File: src/rtl/upsizing.sv
// Width-doubling AXI-Stream stage: packs pairs of W-bit beats into one 2W-bit word,
// emitting a half-filled word (tkeep=2'b10) when a packet ends on a high half.
module upsizing #(
    parameter int W = 32
) (
    input  logic           aclk,
    input  logic           rst,
    input  logic [W-1:0]   in_tdata,
    input  logic           in_tvalid,
    input  logic           in_tlast,
    output logic           in_tready,
    output logic [2*W-1:0] out_tdata,
    output logic [1:0]     out_tkeep,
    output logic           out_tlast,
    output logic           out_tvalid,
    input  logic           out_tready
);

    typedef enum logic [0:0] {
        EMPTY = 1'b0,
        HALF  = 1'b1
    } state_t;

    state_t           state_q, state_d;
    logic [W-1:0]     hi_q, hi_d;
    logic [2*W-1:0]   out_tdata_q, out_tdata_d;
    logic [1:0]       out_tkeep_q, out_tkeep_d;
    logic             out_tlast_q, out_tlast_d;
    logic             out_tvalid_q, out_tvalid_d;

    logic             hi_valid_s;
    logic             slot_free_s;
    logic             in_tready_s;
    logic             accept_s;

    assign hi_valid_s  = (state_q == HALF);
    assign slot_free_s = ~out_tvalid_q | out_tready;
    // A non-last high beat never touches the output register, so it can enter under backpressure.
    assign in_tready_s = slot_free_s | (~hi_valid_s & ~in_tlast);
    assign accept_s    = in_tvalid & in_tready_s;

    // Next-state and output-register load logic.
    always_comb begin
        state_d      = state_q;
        hi_d         = hi_q;
        out_tdata_d  = out_tdata_q;
        out_tkeep_d  = out_tkeep_q;
        out_tlast_d  = out_tlast_q;
        out_tvalid_d = out_tvalid_q;

        if (out_tvalid_q & out_tready) begin
            out_tvalid_d = 1'b0;
        end else begin
            out_tvalid_d = out_tvalid_q;
        end

        case (state_q)
            EMPTY: begin
                if (accept_s) begin
                    if (in_tlast) begin
                        out_tdata_d  = {in_tdata, {W{1'b0}}};
                        out_tkeep_d  = 2'b10;
                        out_tlast_d  = 1'b1;
                        out_tvalid_d = 1'b1;
                    end else begin
                        hi_d    = in_tdata;
                        state_d = HALF;
                    end
                end else begin
                    state_d = EMPTY;
                end
            end
            HALF: begin
                if (accept_s) begin
                    out_tdata_d  = {hi_q, in_tdata};
                    out_tkeep_d  = 2'b11;
                    out_tlast_d  = in_tlast;
                    out_tvalid_d = 1'b1;
                    state_d      = EMPTY;
                end else begin
                    state_d = HALF;
                end
            end
            default: begin
                state_d = EMPTY;
            end
        endcase
    end

    // State, held half and output register.
    always_ff @(posedge aclk) begin
        if (rst) begin
            state_q      <= EMPTY;
            hi_q         <= {W{1'b0}};
            out_tdata_q  <= {(2*W){1'b0}};
            out_tkeep_q  <= 2'b00;
            out_tlast_q  <= 1'b0;
            out_tvalid_q <= 1'b0;
        end else begin
            state_q      <= state_d;
            hi_q         <= hi_d;
            out_tdata_q  <= out_tdata_d;
            out_tkeep_q  <= out_tkeep_d;
            out_tlast_q  <= out_tlast_d;
            out_tvalid_q <= out_tvalid_d;
        end
    end

    assign in_tready  = in_tready_s;
    assign out_tdata  = out_tdata_q;
    assign out_tkeep  = out_tkeep_q;
    assign out_tlast  = out_tlast_q;
    assign out_tvalid = out_tvalid_q;

endmodule
File: config.mk
export PLATFORM = asap7
export DESIGN_NAME = upsizing
export DESIGN_NICKNAME = d
export VERILOG_FILES = /design/src/rtl/upsizing.sv
export SDC_FILE = /design/constraint.sdc
export NUM_CORES = 1
export LEC_CHECK = 0
export BUFFER_PORTS_ARGS = -buffer_cell BUFx3_ASAP7_75t_R
export CAP_MARGIN = 15
export CORE_ASPECT_RATIO = 0.9
export CORE_MARGIN = 1
export CORE_UTILIZATION = 50
export CORNER = BC
export DETAILED_ROUTE_END_ITERATION = 8
export PLACE_DENSITY_LB_ADDON = 0.3
export SLEW_MARGIN = 15
export SYNTH_ARGS = -nofsm -noshare
export SYNTH_HDL_FRONTEND = slang
export SYNTH_SLANG_ARGS = --single-unit
File: constraint.sdc
# times in ps, capacitances in fF
create_clock -name aclk -period 330 [get_ports aclk]
set_clock_uncertainty 5 [all_clocks]
set_input_delay 33 -clock aclk [delete_from_list [all_inputs] [get_ports aclk]]
set_output_delay 33 -clock aclk [all_outputs]
set_load 1 [all_outputs]
# Word level (Yosys, flattened, before mapping)
# Index checks and enable logic that the tools add are counted.
# word_totals
ff_bits,101
in_bits,37
output_inout_bits,69
elab_cells,40
# classes
eq_ne,3
n_mux,21
bitwise,8
n_reduce_logical,2
# op_table
operator,n
$mux W64,3
$pmux W64 S2,1
$mux W1,10
$mux W2,3
$pmux W1 S2,3
$reduce_and A3 Y1,2
$ne A2 B2 Y1 const B,2
$pmux W2 S2,1
$and A1 B1 Y1,3
$not A1 Y1,3
$ne A2 B1 Y1 const B,1
$or A1 B1 Y1,2

# Depth between registers and ports, before layout
# Gate-level depths: netlist of run 1.
# depth
ltp_word,6
ltp_mapped,6
depth_no_buf,4

# Worst setup path after synthesis of run 1
# Ideal clock, no wire load.
# synth_path
path_kind,reg2reg
from,reg state_q (netlist: hi_valid_s)
to,reg hi_q[4]
setup_ps,15.2
arrival_ps,142.5
t_required_ps,309.8
path_slack_ps,167.3
stages_incl_launch_ff,7
n_path_buf,2
synth_period_minus_slack_ps,162.7
cell_sequence,DFFHQNx1 > INVx2 > OR3x1 > BUFx6f > BUFx6f > NAND2x1 > OA211x2
# synth_between
elab_chain_cells,5
# synth_rtl
item,line_no,rtl
start: declaration,24,"state_t state_q, state_d;"
start signal: assignment,100,state_q <= state_d;
$not A1 Y1 (no line) (*),n/a,
$and A1 B1 Y1,39,assign in_tready_s = slot_free_s | (~hi_valid_s & ~in_tlast);
$or A1 B1 Y1,39,
$and A1 B1 Y1,40,assign accept_s = in_tvalid & in_tready_s;
$reduce_and A3 Y1 (no line) (*),n/a,
end signal: assignment,94,hi_q <= {W{1'b0}};
end signal: assignment,101,hi_q <= hi_d;
end: declaration,25,"logic [W-1:0] hi_q, hi_d;"
# Mark *: on every way between the ends. The rest lies on a longest branch, timed or not.
# A chain may end at the register's enable or synchronous reset.

# Worst setup path in the final report of run 1
# layout_path
from,reg state_q (netlist: hi_valid_s)
to,out in_tready
# layout_between
elab_chain_cells,3
# layout_rtl
item,line_no,rtl
$not A1 Y1 (no line),n/a,
$and A1 B1 Y1,39,
$or A1 B1 Y1,39,
end: declaration,11,"output logic in_tready,"
# No other way between the ends.

==> results of run 1 <==
[cell usage after synthesis]
library cell    n
DFFHQNx1      101
BUFx3          10
INVx1          70
AOI21x1         1
OR3x1           1
AND3x1         32
BUFx2          26
AND2x2          2
OA21x2          6
NAND2x1        34
INVx2           1
AO32x1         32
INVx3           1
NOR2x1         64
OR2x2           1
OA211x2        33
AOI211x1        1
BUFx6f          4
AO21x1         63
BUFx4f          1
OAI21x1         1
[placed cells by master (no fill, tap or decap)]
cell type and count:
INVx2 1, BUFx2 58, OR3x2 1, NAND2x1 34, OR2x2 1, AND2x2 2
OAI21x1 1, OA211x2 33, INVx1 70, DFFHQNx2 1, AND3x1 32, NOR2x1 64
AOI21x1 1, AO32x1 32, INVx5 2, BUFx4 9, AO21x1 63, BUFx6f 1
AOI211x1 1, DFFHQNx1 100, BUFx12 3, INVx3 1, OA21x2 6, BUFx24 1
BUFx3 110
[flip-flops by register name, indices dropped and copies added (netlist names)]
name,flops
out_tdata,64
hi_q,32
out_tkeep,2
hi_valid_s,1
out_tlast,1
out_tvalid,1
[routing by layer]
metal | part of all wire [%] | up-vias | global-route usage [%] | routed length (um)
M7 | 0 | - | 0 | 0
M3 | 49 | 238 | 17.52 | 605
M4 | 8.0 | 64 | 4.090 | 99
M2 | 39 | 2401 | 18.20 | 480
M5 | 4.0 | 0 | 2.872 | 49
M1 | - | 1889 | - | -
M6 | 0 | 0 | 0 | 0
[metrics by stage]
stage	util, %	power (uW)	hold slack [ps]	cell area, um2	setup slack [ps]
after floorplan	-	633.5	30.63	61.95	167.3
after global placement	58.91	672.2	35.44	70.49	112.8
after detailed placement	58.91	674.1	35.40	70.49	110.5
after CTS	63.17	1004	0.02635	75.60	82.95
after global routing	64.33	1029	0.04828	76.98	80.78
final	64.33	1006	1.956	76.98	92.08
[layout make-up]
class | instances | area (um2) | share of cell area (%)
Sequential cell | 101 | 29.47 | 38.28
Inverter | 72 | 3.193 | 4.148
Clock buffer | 14 | 2.129 | 2.765
Tap cell | 76 | 2.216 | 2.879
Clock inverter | 2 | 0.2041 | 0.2652
Multi-Input combinational cell | 271 | 25.85 | 33.58
Timing Repair Buffer | 168 | 13.92 | 18.09
[worst paths after layout]
| kind | startpoint | endpoint | slack, ps | depth (start not counted) |
|---|---|---|---|---|
| setup / recovery | hi_valid_s | in_tready | 92 | 3 |
| hold / removal | in_tdata[12] | out_tdata[12] | 2 | 3 |
| setup reg to reg | hi_valid_s | hi_q[28] | 106 | 5 |
| hold reg to reg | out_tdata[62] | out_tdata[62] | 36 | 1 |
[power by group through the flow]
stage / Sequential [uW] / Combinational [uW] / Clock [uW]
floorplan: 527 / 107 / 0
global placement: 528 / 144 / 0
detailed placement: 528 / 146 / 0
CTS: 510 / 157 / 337
global route: 511 / 169 / 349
finish: 510 / 161 / 335
[worst reg2reg max path: stages, from the launching register on]
cell	delay, ps
DFFHQNx2	46
INVx2	11
OR3x2	64
BUFx6f	51
NAND2x1	19
OA211x2	20
[cells by family after synthesis]
group	Yosys count	share of synthesized area (%)
flops	101	47.54
buf+inv	113	10.76
simple gates	134	18.92
compound gates	137	22.78
==> results.ini, run 1 <==
[routing]
route.antenna.remaining_nets=0
num_vias=4592
dr.pass1.iters=4
routed_via_density=6.523
wirelength_um=1234
wl_cell_um=1.753
detail_route.iter0.violations=79
residual_drc=0

[sta]
relSlewSlack_pct=24.69
setup_tns_ps=0
finalSetupViolCount=0
timing.final.crit_share_pct=72.10
layout_min_cycle_time_ps=237.9
finalMaxSlewViolations=0
finalHoldViolCount=0
tightest_slew_ps=241.0
clock.fmax_mhz=4203
grt_setup_unrepaired=no

[worst_setup_path]
critPathSlowestCell=BUFx3
path_common_cell=BUFx3
worst-path-buf-inv=2
cp_endpoint_kind=primary output
critical_path_required_ps=292
cp_data_arrival_time_ps=200
worstSetupStartpointType=flop
timing.critical_path.max_delay_family=buffers and inverters
cp_cell_sequence=BUFx3 -> AO21x1 -> BUFx3
timing_worst_setup_path_type=reg -> out
worst_path_largest_cell_delay_ps=53
largest_fanout_on_the_critical_path=66

[synthesis]
post-synth-top-area-fraction_pct=47.54
yosys_warnings=1
postSynthCellCount=485
synthesized_nets=522
post_synth_instance_area_um2=61.95
biggest_area_contributors_in_the_synthesized_netlist=DFFHQNx1 48%, NOR2x1 9.0%, AO21x1 8.9%
synth.distinct_cells=21
yosysTopAreaCell=DFFHQNx1
avgSynthCellArea_um2=0.1277
synth-seq-area-share_pct=47.54
synth_seq_cells=101

[placement]
place_congestion=0.5110
final_hpwl_from_detailed_placement_um=758.4
place_inst=631
placement.io_buffers=105

[finish]
layout-drive-gt1-share_pct=36.62
final-instance-count-excl-fill=704
synthToLayoutAreaGrowth_pct=24.27
fillerInstances=583
num-nets-final=660
insertedDiodeCount=0

[clock_network]
cts_sinks=101
postCtsSetupBuffers=0
post_cts_hold_buffer_count=38
cts_max_level=3
clk_pin_slew_worst_paths_ps=22
tritoncts=done
cts_root_buffer=BUFx4
max-clock-path-buffers=2
insertion_delay_ps=49
clock_buffers_created_by_tritoncts=9
post_cts.resized_instances=0

[global_route]
via_count_of_the_first_global_routing_pass=4434
grt_first_pass_wirelength_um=1997
gr-usage-all-layers_pct=8.710
largest_net_degree_at_the_start_of_global_routing=98
globalRoute.totalOverflow=0

[pwr]
fraction_of_power_consumed_by_combinational_cells_pct=16.0
irDropWorstVdd_uv=3960
power.static_leakage_uw=0.04792
p_int_uw=753.9
power_per_cell_area_mw_per_mm2=13070
power.switching_uw=252.2
seq_power_share_pct=50.7
p_sw_share_pct=25.07
clock_group_share_of_total_power_pct=33.3

[floorplanning]
std_cell_rows=38
fp.dieArea_um2=172.5
design.core.area_um2=119.7
floorplan.initialDensity_pct=51.77
i_o_pin_cnt=106
floorplan.die.width_um=13.73
die_y_um=12.56

[status]
status=finished, final reports clean

[job]
max_cap_violations=0

[min_path]
min-delay-path-class=in -> reg

Note: power is estimated with default switching activity, not from simulation.
==> inputs of run 2 (changes only) <==
==> constraint.sdc (replaced) <==
# times in ps, capacitances in fF
create_clock -name aclk -period 240 [get_ports aclk]
set_clock_uncertainty 5 [all_clocks]
set_input_delay 24 -clock aclk [delete_from_list [all_inputs] [get_ports aclk]]
set_output_delay 24 -clock aclk [all_outputs]
set_load 1 [all_outputs]
==> run 2 against run 1 <==
  * Design area rose by 2.0%
  * Clock power grew 4%
  * Highest routed layer unchanged
  * Sequential cell count unchanged
  * Largest power group unchanged
  * Worst setup slack worse by 80 ps
==> results.ini, run 2 (same netlist as run 1, synthesis figures left out) <==
[status]
status=finished, final reports clean

[sta]
tightest_slew_ps=113.6  ; -127.4 ps
timing.final.crit_share_pct=94.90
clock.fmax_mhz=4390
relSlewSlack_pct=64.50  ; +40 points
finalSetupViolCount=0  ; unchanged
finalMaxSlewViolations=0  ; unchanged
layout_min_cycle_time_ps=227.8
timing.hold.ws_ps=2.179  ; +0.2225 ps
finalHoldViolCount=0  ; unchanged
grt_setup_unrepaired=no
setup_tns_ps=0  ; unchanged

[clock_network]
cts_sinks=101  ; unchanged
insertion_delay_ps=49  ; about the same
clock_buffers_created_by_tritoncts=9  ; unchanged
clk_pin_slew_worst_paths_ps=22  ; about the same
cts_max_level=3  ; unchanged
tritoncts=done
max-clock-path-buffers=2  ; unchanged
postCtsSetupBuffers=0  ; unchanged
cts_root_buffer=BUFx4

[placement]
place_congestion=0.5146  ; +0.70%
final_hpwl_from_detailed_placement_um=765.4  ; +0.92%
placement.io_buffers=105  ; unchanged

[floorplanning]
design.core.area_um2=119.7  ; unchanged
floorplan.die.width_um=13.73  ; unchanged
std_cell_rows=38  ; unchanged
i_o_pin_cnt=106  ; unchanged
fp.dieArea_um2=172.5  ; unchanged
floorplan.initialDensity_pct=51.77  ; unchanged
die_y_um=12.56  ; unchanged

[min_path]
whs_endpoint=hi_q[0]
min-delay-path-class=in -> reg
min_path_cells=3  ; unchanged
hp-start=in_tdata[0]

[worst_setup_path]
worstSetupStartpointType=flop
crit-reg2reg-launch=hi_valid_s
worst_setup_path_startpoint=hi_valid_s
r2r.worst_path.cells=5  ; unchanged
timing_worst_setup_path_type=reg -> out
cp_data_arrival_time_ps=199  ; about the same
largest_fanout_on_the_critical_path=66  ; unchanged
critical_path_required_ps=211  ; -81 ps
cp_endpoint_kind=primary output
regToRegEndpoint=hi_q[23]
reg2reg_setup_slack_ps=48  ; -58 ps

[routing]
dr.pass1.iters=4  ; unchanged
wl_cell_um=1.708  ; -2.6%
num_vias=4825  ; +5.1%
wirelength_um=1252  ; +1.5%
routed_via_density=6.583  ; +0.92%
detail_route.iter0.violations=138  ; +75%
route.antenna.remaining_nets=0  ; unchanged
residual_drc=0  ; unchanged

[pwr]
power.static_leakage_uw=0.04870  ; +1.6%
power_per_cell_area_mw_per_mm2=16320  ; +25%
irDropWorstVdd_uv=4116  ; +3.9%
fin_total_pwr_uw=1282  ; +27%

[global_route]
gr-usage-all-layers_pct=8.846  ; +0.14 points
grt_first_pass_wirelength_um=2032  ; +1.8%
largest_net_degree_at_the_start_of_global_routing=67  ; -32%
via_count_of_the_first_global_routing_pass=4473  ; +0.88%
globalRoute.totalOverflow=0  ; unchanged

[finish]
insertedDiodeCount=0  ; unchanged
num-nets-final=689  ; +4.4%
mostFrequentLayoutCells=110 x BUFx3, 100 x DFFHQNx1, 88 x BUFx2, 70 x INVx1, 64 x NOR2x1
synthToLayoutAreaGrowth_pct=26.78
layout-drive-gt1-share_pct=39.42  ; +2.8 points
largest_register_ff_count=64  ; unchanged
leading_cell_type_in_the_layout_fill_and_taps_excluded=BUFx3
fillerInstances=595  ; +2.1%

[job]
max_cap_violations=0  ; unchanged

run 2: worst max-delay path by stage:
| stage | endpoint | slack [ps] |
|---|---|---|
| finish | in_tready | 12 |
| global route | in_tready | 3 |
| CTS | in_tready | 2 |
| detailed placement | out_tdata[50] | 41 |
| global placement | out_tdata[45] | 44 |
| floorplan | hi_q[4] | 77 |
run 2: cell type report:
| cell class | count | area, um2 | share of cell area, % |
|---|---|---|---|
| inverters | 72 | 3.193 | 4.065 |
| repair buffers | 197 | 16.23 | 20.66 |
| clock buffers | 15 | 1.516 | 1.931 |
| multi-input cells | 271 | 25.85 | 32.91 |
| clock inverters | 1 | 0.07290 | 0.09282 |
| well taps | 76 | 2.216 | 2.822 |
| flip-flops and latches | 101 | 29.47 | 37.52 |
run 2: through the flow:
step           instances  area [um2]  utilization [%]  setup slack (ps)
2_1_floorplan        485       61.95                -             77.34
3_3_place_gp         634       70.87            59.22             44.00
3_5_place_dp         634       70.87            59.22             41.00
4_1_cts              717       77.35            64.63             1.909
5_1_grt              733       78.54            65.63             2.855
6_report             733       78.54            65.63             12.23
run 2: worst max-delay path: stages, from the launching register on:
cell and delay [ps]:
DFFHQNx2 48, BUFx4f 48, AO21x1 31, BUFx3 14
run 2: routing by layer:
layer / GRT usage (%) / vias up / wire (um)
M6: 0 / 0 / 0
M2: 19.25 / 2550 / 469
M4: 3.480 / 73 / 121
M1: - / 1947 / -
M5: 3.465 / 0 / 54
M7: 0 / - / 0
M3: 17.27 / 255 / 606
run 2: report_power, final:
part | switching, uW | leakage [uW] | internal, uW
Sequential | 24.0 | 0.0165 | 678
Combinational | 106 | 0.0310 | 124
Clock | 203 | 0.00118 | 147
run 2: repair_timing:
item / CTS / global route
endpoints found under the hold margin: 67 / 16
endpoints found under the setup margin: 0 / 1
gates resized for setup: 0 / 2
hold buffers: 67 / 16
==> inputs of run 3 (changes only) <==
--- a/config.mk
+++ b/config.mk
@@ -5,6 +5,8 @@
 export SDC_FILE = /design/constraint.sdc
 export NUM_CORES = 1
 export LEC_CHECK = 0
+export ABC_AREA = 1
+export ABC_CLOCK_PERIOD_IN_PS = 240
 export BUFFER_PORTS_ARGS = -buffer_cell BUFx3_ASAP7_75t_R
 export CAP_MARGIN = 15
 export CORE_ASPECT_RATIO = 0.9
==> run 3 against run 2 <==
  * Via count increased by 12%
  * Critical path depth rose by 1
  * Clock-buffer cell count unchanged
  * Design area is 22% higher
  * Synthesized area up 29%
  * Power up 11%
  * Critical path type unchanged
  * Routed wire length increased by 22%
  * Register-to-register slack worse by 10 ps
  * Largest power group unchanged
  * Utilization down 5.0 points
  * Sequential share of layout area down 6.7 points
==> results.ini, run 3 <==
[min_path]
min-delay-path-class=in -> reg

[worst_setup_path]
timing.critical_path.max_delay_family=buffers and inverters
worst_path_largest_cell_delay_ps=56  ; +8 ps
worstSetupStartpointType=flop
cp_cell_sequence=NAND2x2 -> BUFx4f -> NAND2x1 -> BUFx3
cp_endpoint_kind=primary output
timing_worst_setup_path_type=reg -> out
largest_fanout_on_the_critical_path=34  ; -48%
critPathSlowestCell=DFFHQNx2
reg2reg_setup_slack_ps=38  ; -10 ps
critical_path_required_ps=211  ; about the same
cp_data_arrival_time_ps=204  ; +6 ps
worst-path-buf-inv=2  ; unchanged

[routing]
routed_via_density=6.438  ; -2.2%
detail_route.iter0.violations=99  ; -28%
route.antenna.remaining_nets=0  ; unchanged
dr.pass1.iters=3  ; -1
residual_drc=0  ; unchanged
wirelength_um=1524  ; +22%
wl_cell_um=1.823  ; +6.7%
num_vias=5382  ; +12%

[global_route]
globalRoute.totalOverflow=0  ; unchanged
largest_net_degree_at_the_start_of_global_routing=68  ; +1.5%
gr-usage-all-layers_pct=9.111  ; +0.26 points
grt_first_pass_wirelength_um=2539  ; +25%
via_count_of_the_first_global_routing_pass=5412  ; +21%

[sta]
finalMaxSlewViolations=0  ; unchanged
tightest_slew_ps=132.0  ; +18.42 ps
setup_tns_ps=0  ; unchanged
timing.final.crit_share_pct=97.21  ; +2.3 points
relSlewSlack_pct=58.75  ; -5.8 points
finalSetupViolCount=0  ; unchanged
finalHoldViolCount=0  ; unchanged
grt_setup_unrepaired=no
layout_min_cycle_time_ps=233.3  ; +5.535 ps
setup_ws_ps=6.696  ; -5.535 ps
clock.fmax_mhz=4286  ; -2.4%

[floorplanning]
i_o_pin_cnt=106  ; unchanged
die_y_um=14.01  ; +12%
design.core.area_um2=157.8  ; +32%
floorplan.die.width_um=15.34  ; +12%
floorplan.initialDensity_pct=50.77  ; -1.0 points
std_cell_rows=44  ; +16%
fp.dieArea_um2=214.9  ; +25%

[synthesis]
yosys-top-cells-count=129 x NOR2x1, 101 x DFFHQNx1, 70 x INVx1, 39 x NAND2x1, 36 x AOI21x1
async_flop_share_pct=0  ; unchanged
yosys.cell_count.top_type=NOR2x1
avgSynthCellArea_um2=0.1349  ; +5.6%
synth_ff_type=DFFHQNx1
synth_seq_cells=101  ; unchanged
postSynthCellCount=594  ; +22%
post-synth-top-area-fraction_pct=36.76  ; -11 points
synth-seq-area-share_pct=36.76  ; -11 points
biggest_area_contributors_in_the_synthesized_netlist=DFFHQNx1 37%, NOR2x1 14%, AO31x2 9.3%
yosysTopAreaCell=DFFHQNx1
synth.distinct_cells=22  ; +4.8%
post_synth_instance_area_um2=80.12  ; +29%
synthesized_nets=631  ; +21%
yosys_warnings=1  ; unchanged

[pwr]
irDropWorstVdd_uv=4858  ; +18%
power.static_leakage_uw=0.05442  ; +12%
power_per_cell_area_mw_per_mm2=14830  ; -9.1%
power.switching_uw=404.8  ; +21%
p_int_uw=1013  ; +6.8%
p_sw_share_pct=28.55  ; +2.5 points
fraction_of_power_consumed_by_combinational_cells_pct=20.9  ; +2.9 points
clock_group_share_of_total_power_pct=29.9  ; +2.6 points
seq_power_share_pct=49.2  ; -5.5 points

[clock_network]
postCtsSetupBuffers=0  ; unchanged
clk_pin_slew_worst_paths_ps=21  ; about the same
max-clock-path-buffers=2  ; unchanged
insertion_delay_ps=49  ; about the same
cts_root_buffer=BUFx4
cts_sinks=101  ; unchanged
clock_buffers_created_by_tritoncts=9  ; unchanged
tritoncts=done
cts_max_level=3  ; unchanged

[finish]
final_design_area_no_fill_um2=95.63  ; +22%
insertedDiodeCount=0  ; unchanged
layout-drive-gt1-share_pct=37.30  ; -2.1 points
multi_input_comb_area_um2=42.57  ; +65%
fillerInstances=848  ; +43%
layout.area.seq_um2=29.47  ; unchanged
largest_register_ff_count=64  ; unchanged
mostFrequentLayoutCells=129 x NOR2x1, 114 x BUFx3, 100 x DFFHQNx1, 70 x INVx1, 67 x BUFx2
synthToLayoutAreaGrowth_pct=19.36
leading_cell_type_in_the_layout_fill_and_taps_excluded=NOR2x1
num-nets-final=780  ; +13%

[placement]
dp_slack_ps=46.04  ; +5.043 ps
final_hpwl_from_detailed_placement_um=1024  ; +34%
placement.io_buffers=105  ; unchanged
place_congestion=0.5611  ; +9.0%
dpl-instance-area_um2=88.70  ; +25%

[job]
max_cap_violations=0  ; unchanged

[status]
status=finished, final reports clean

run 3: area by class of cell:
cell class,count,area share (%)
clock buffer,15,2.104
clock inverter,1,0.07623
tap,88,2.683
timing repair buffer,186,16.34
multi-input combinational,371,44.52
inverter,74,3.461
sequential,101,30.81
run 3: final timing paths:
kind              cells past startpoint  startpoint       endpoint
setup / recovery                      4  hi_valid_s      in_tready
setup reg to reg                      6  hi_valid_s        hi_q[1]
hold / removal                        4         rst  out_tdata[55]
hold reg to reg                       1    hi_q[31]       hi_q[31]
run 3: power groups by stage:
stage	Sequential [uW]	Clock, uW	Combinational (uW)
3_3_place_gp	722	0	270
3_5_place_dp	723	0	273
5_1_grt	700	445	311
2_1_floorplan	720	0	213
4_1_cts	698	430	298
6_report	698	424	296
run 3: per-layer routing:
metal / GRT usage, % / up-vias / part of all wire, % / wire [um]
M1: - / 2191 / - / -
M2: 20.65 / 2908 / 41 / 619
M5: 2.310 / 0 / 3.3 / 50
M7: 0 / - / 0 / 0
M4: 3.772 / 61 / 8.5 / 130
M6: 0 / 0 / 0 / 0
M3: 17.73 / 222 / 47 / 723
run 3: timing repair:
action / in CTS / in global routing
endpoints found under the setup margin: 1 / 1
pin swaps: 0 / 0
cloned: 0 / 0
endpoints found under the hold margin: 96 / 0
hold buffers: 66 / 0
resized for setup: 1 / 1
run 3: per-stage QoR:
step	util (%)	power [uW]	hold slack [ps]	std cells
6_report	60.60	1418	5.137	836
5_1_grt	60.60	1456	2.501	836
4_1_cts	60.59	1426	2.541	836
3_5_place_dp	56.21	995.6	35.66	754
3_3_place_gp	56.21	992.6	35.51	754
2_1_floorplan	-	933.9	23.13	594
run 3: worst register-to-register path, stage delays in order (launching register included):
cell and delay (ps):
DFFHQNx2 56, INVx3 12, NOR2x2 13, NAND2x2 12
BUFx3 39, NOR2x1 40, AOI211x1 13
run 3: cell families (layout without fill, tap and decap cells):
logic type / after synthesis / in the layout / share of synthesized area [%]
simple gates: 205 / 205 / 22.95
compound gates: 166 / 166 / 29.95
flops: 101 / 101 / 36.76
buf+inv: 122 / 276 / 10.34
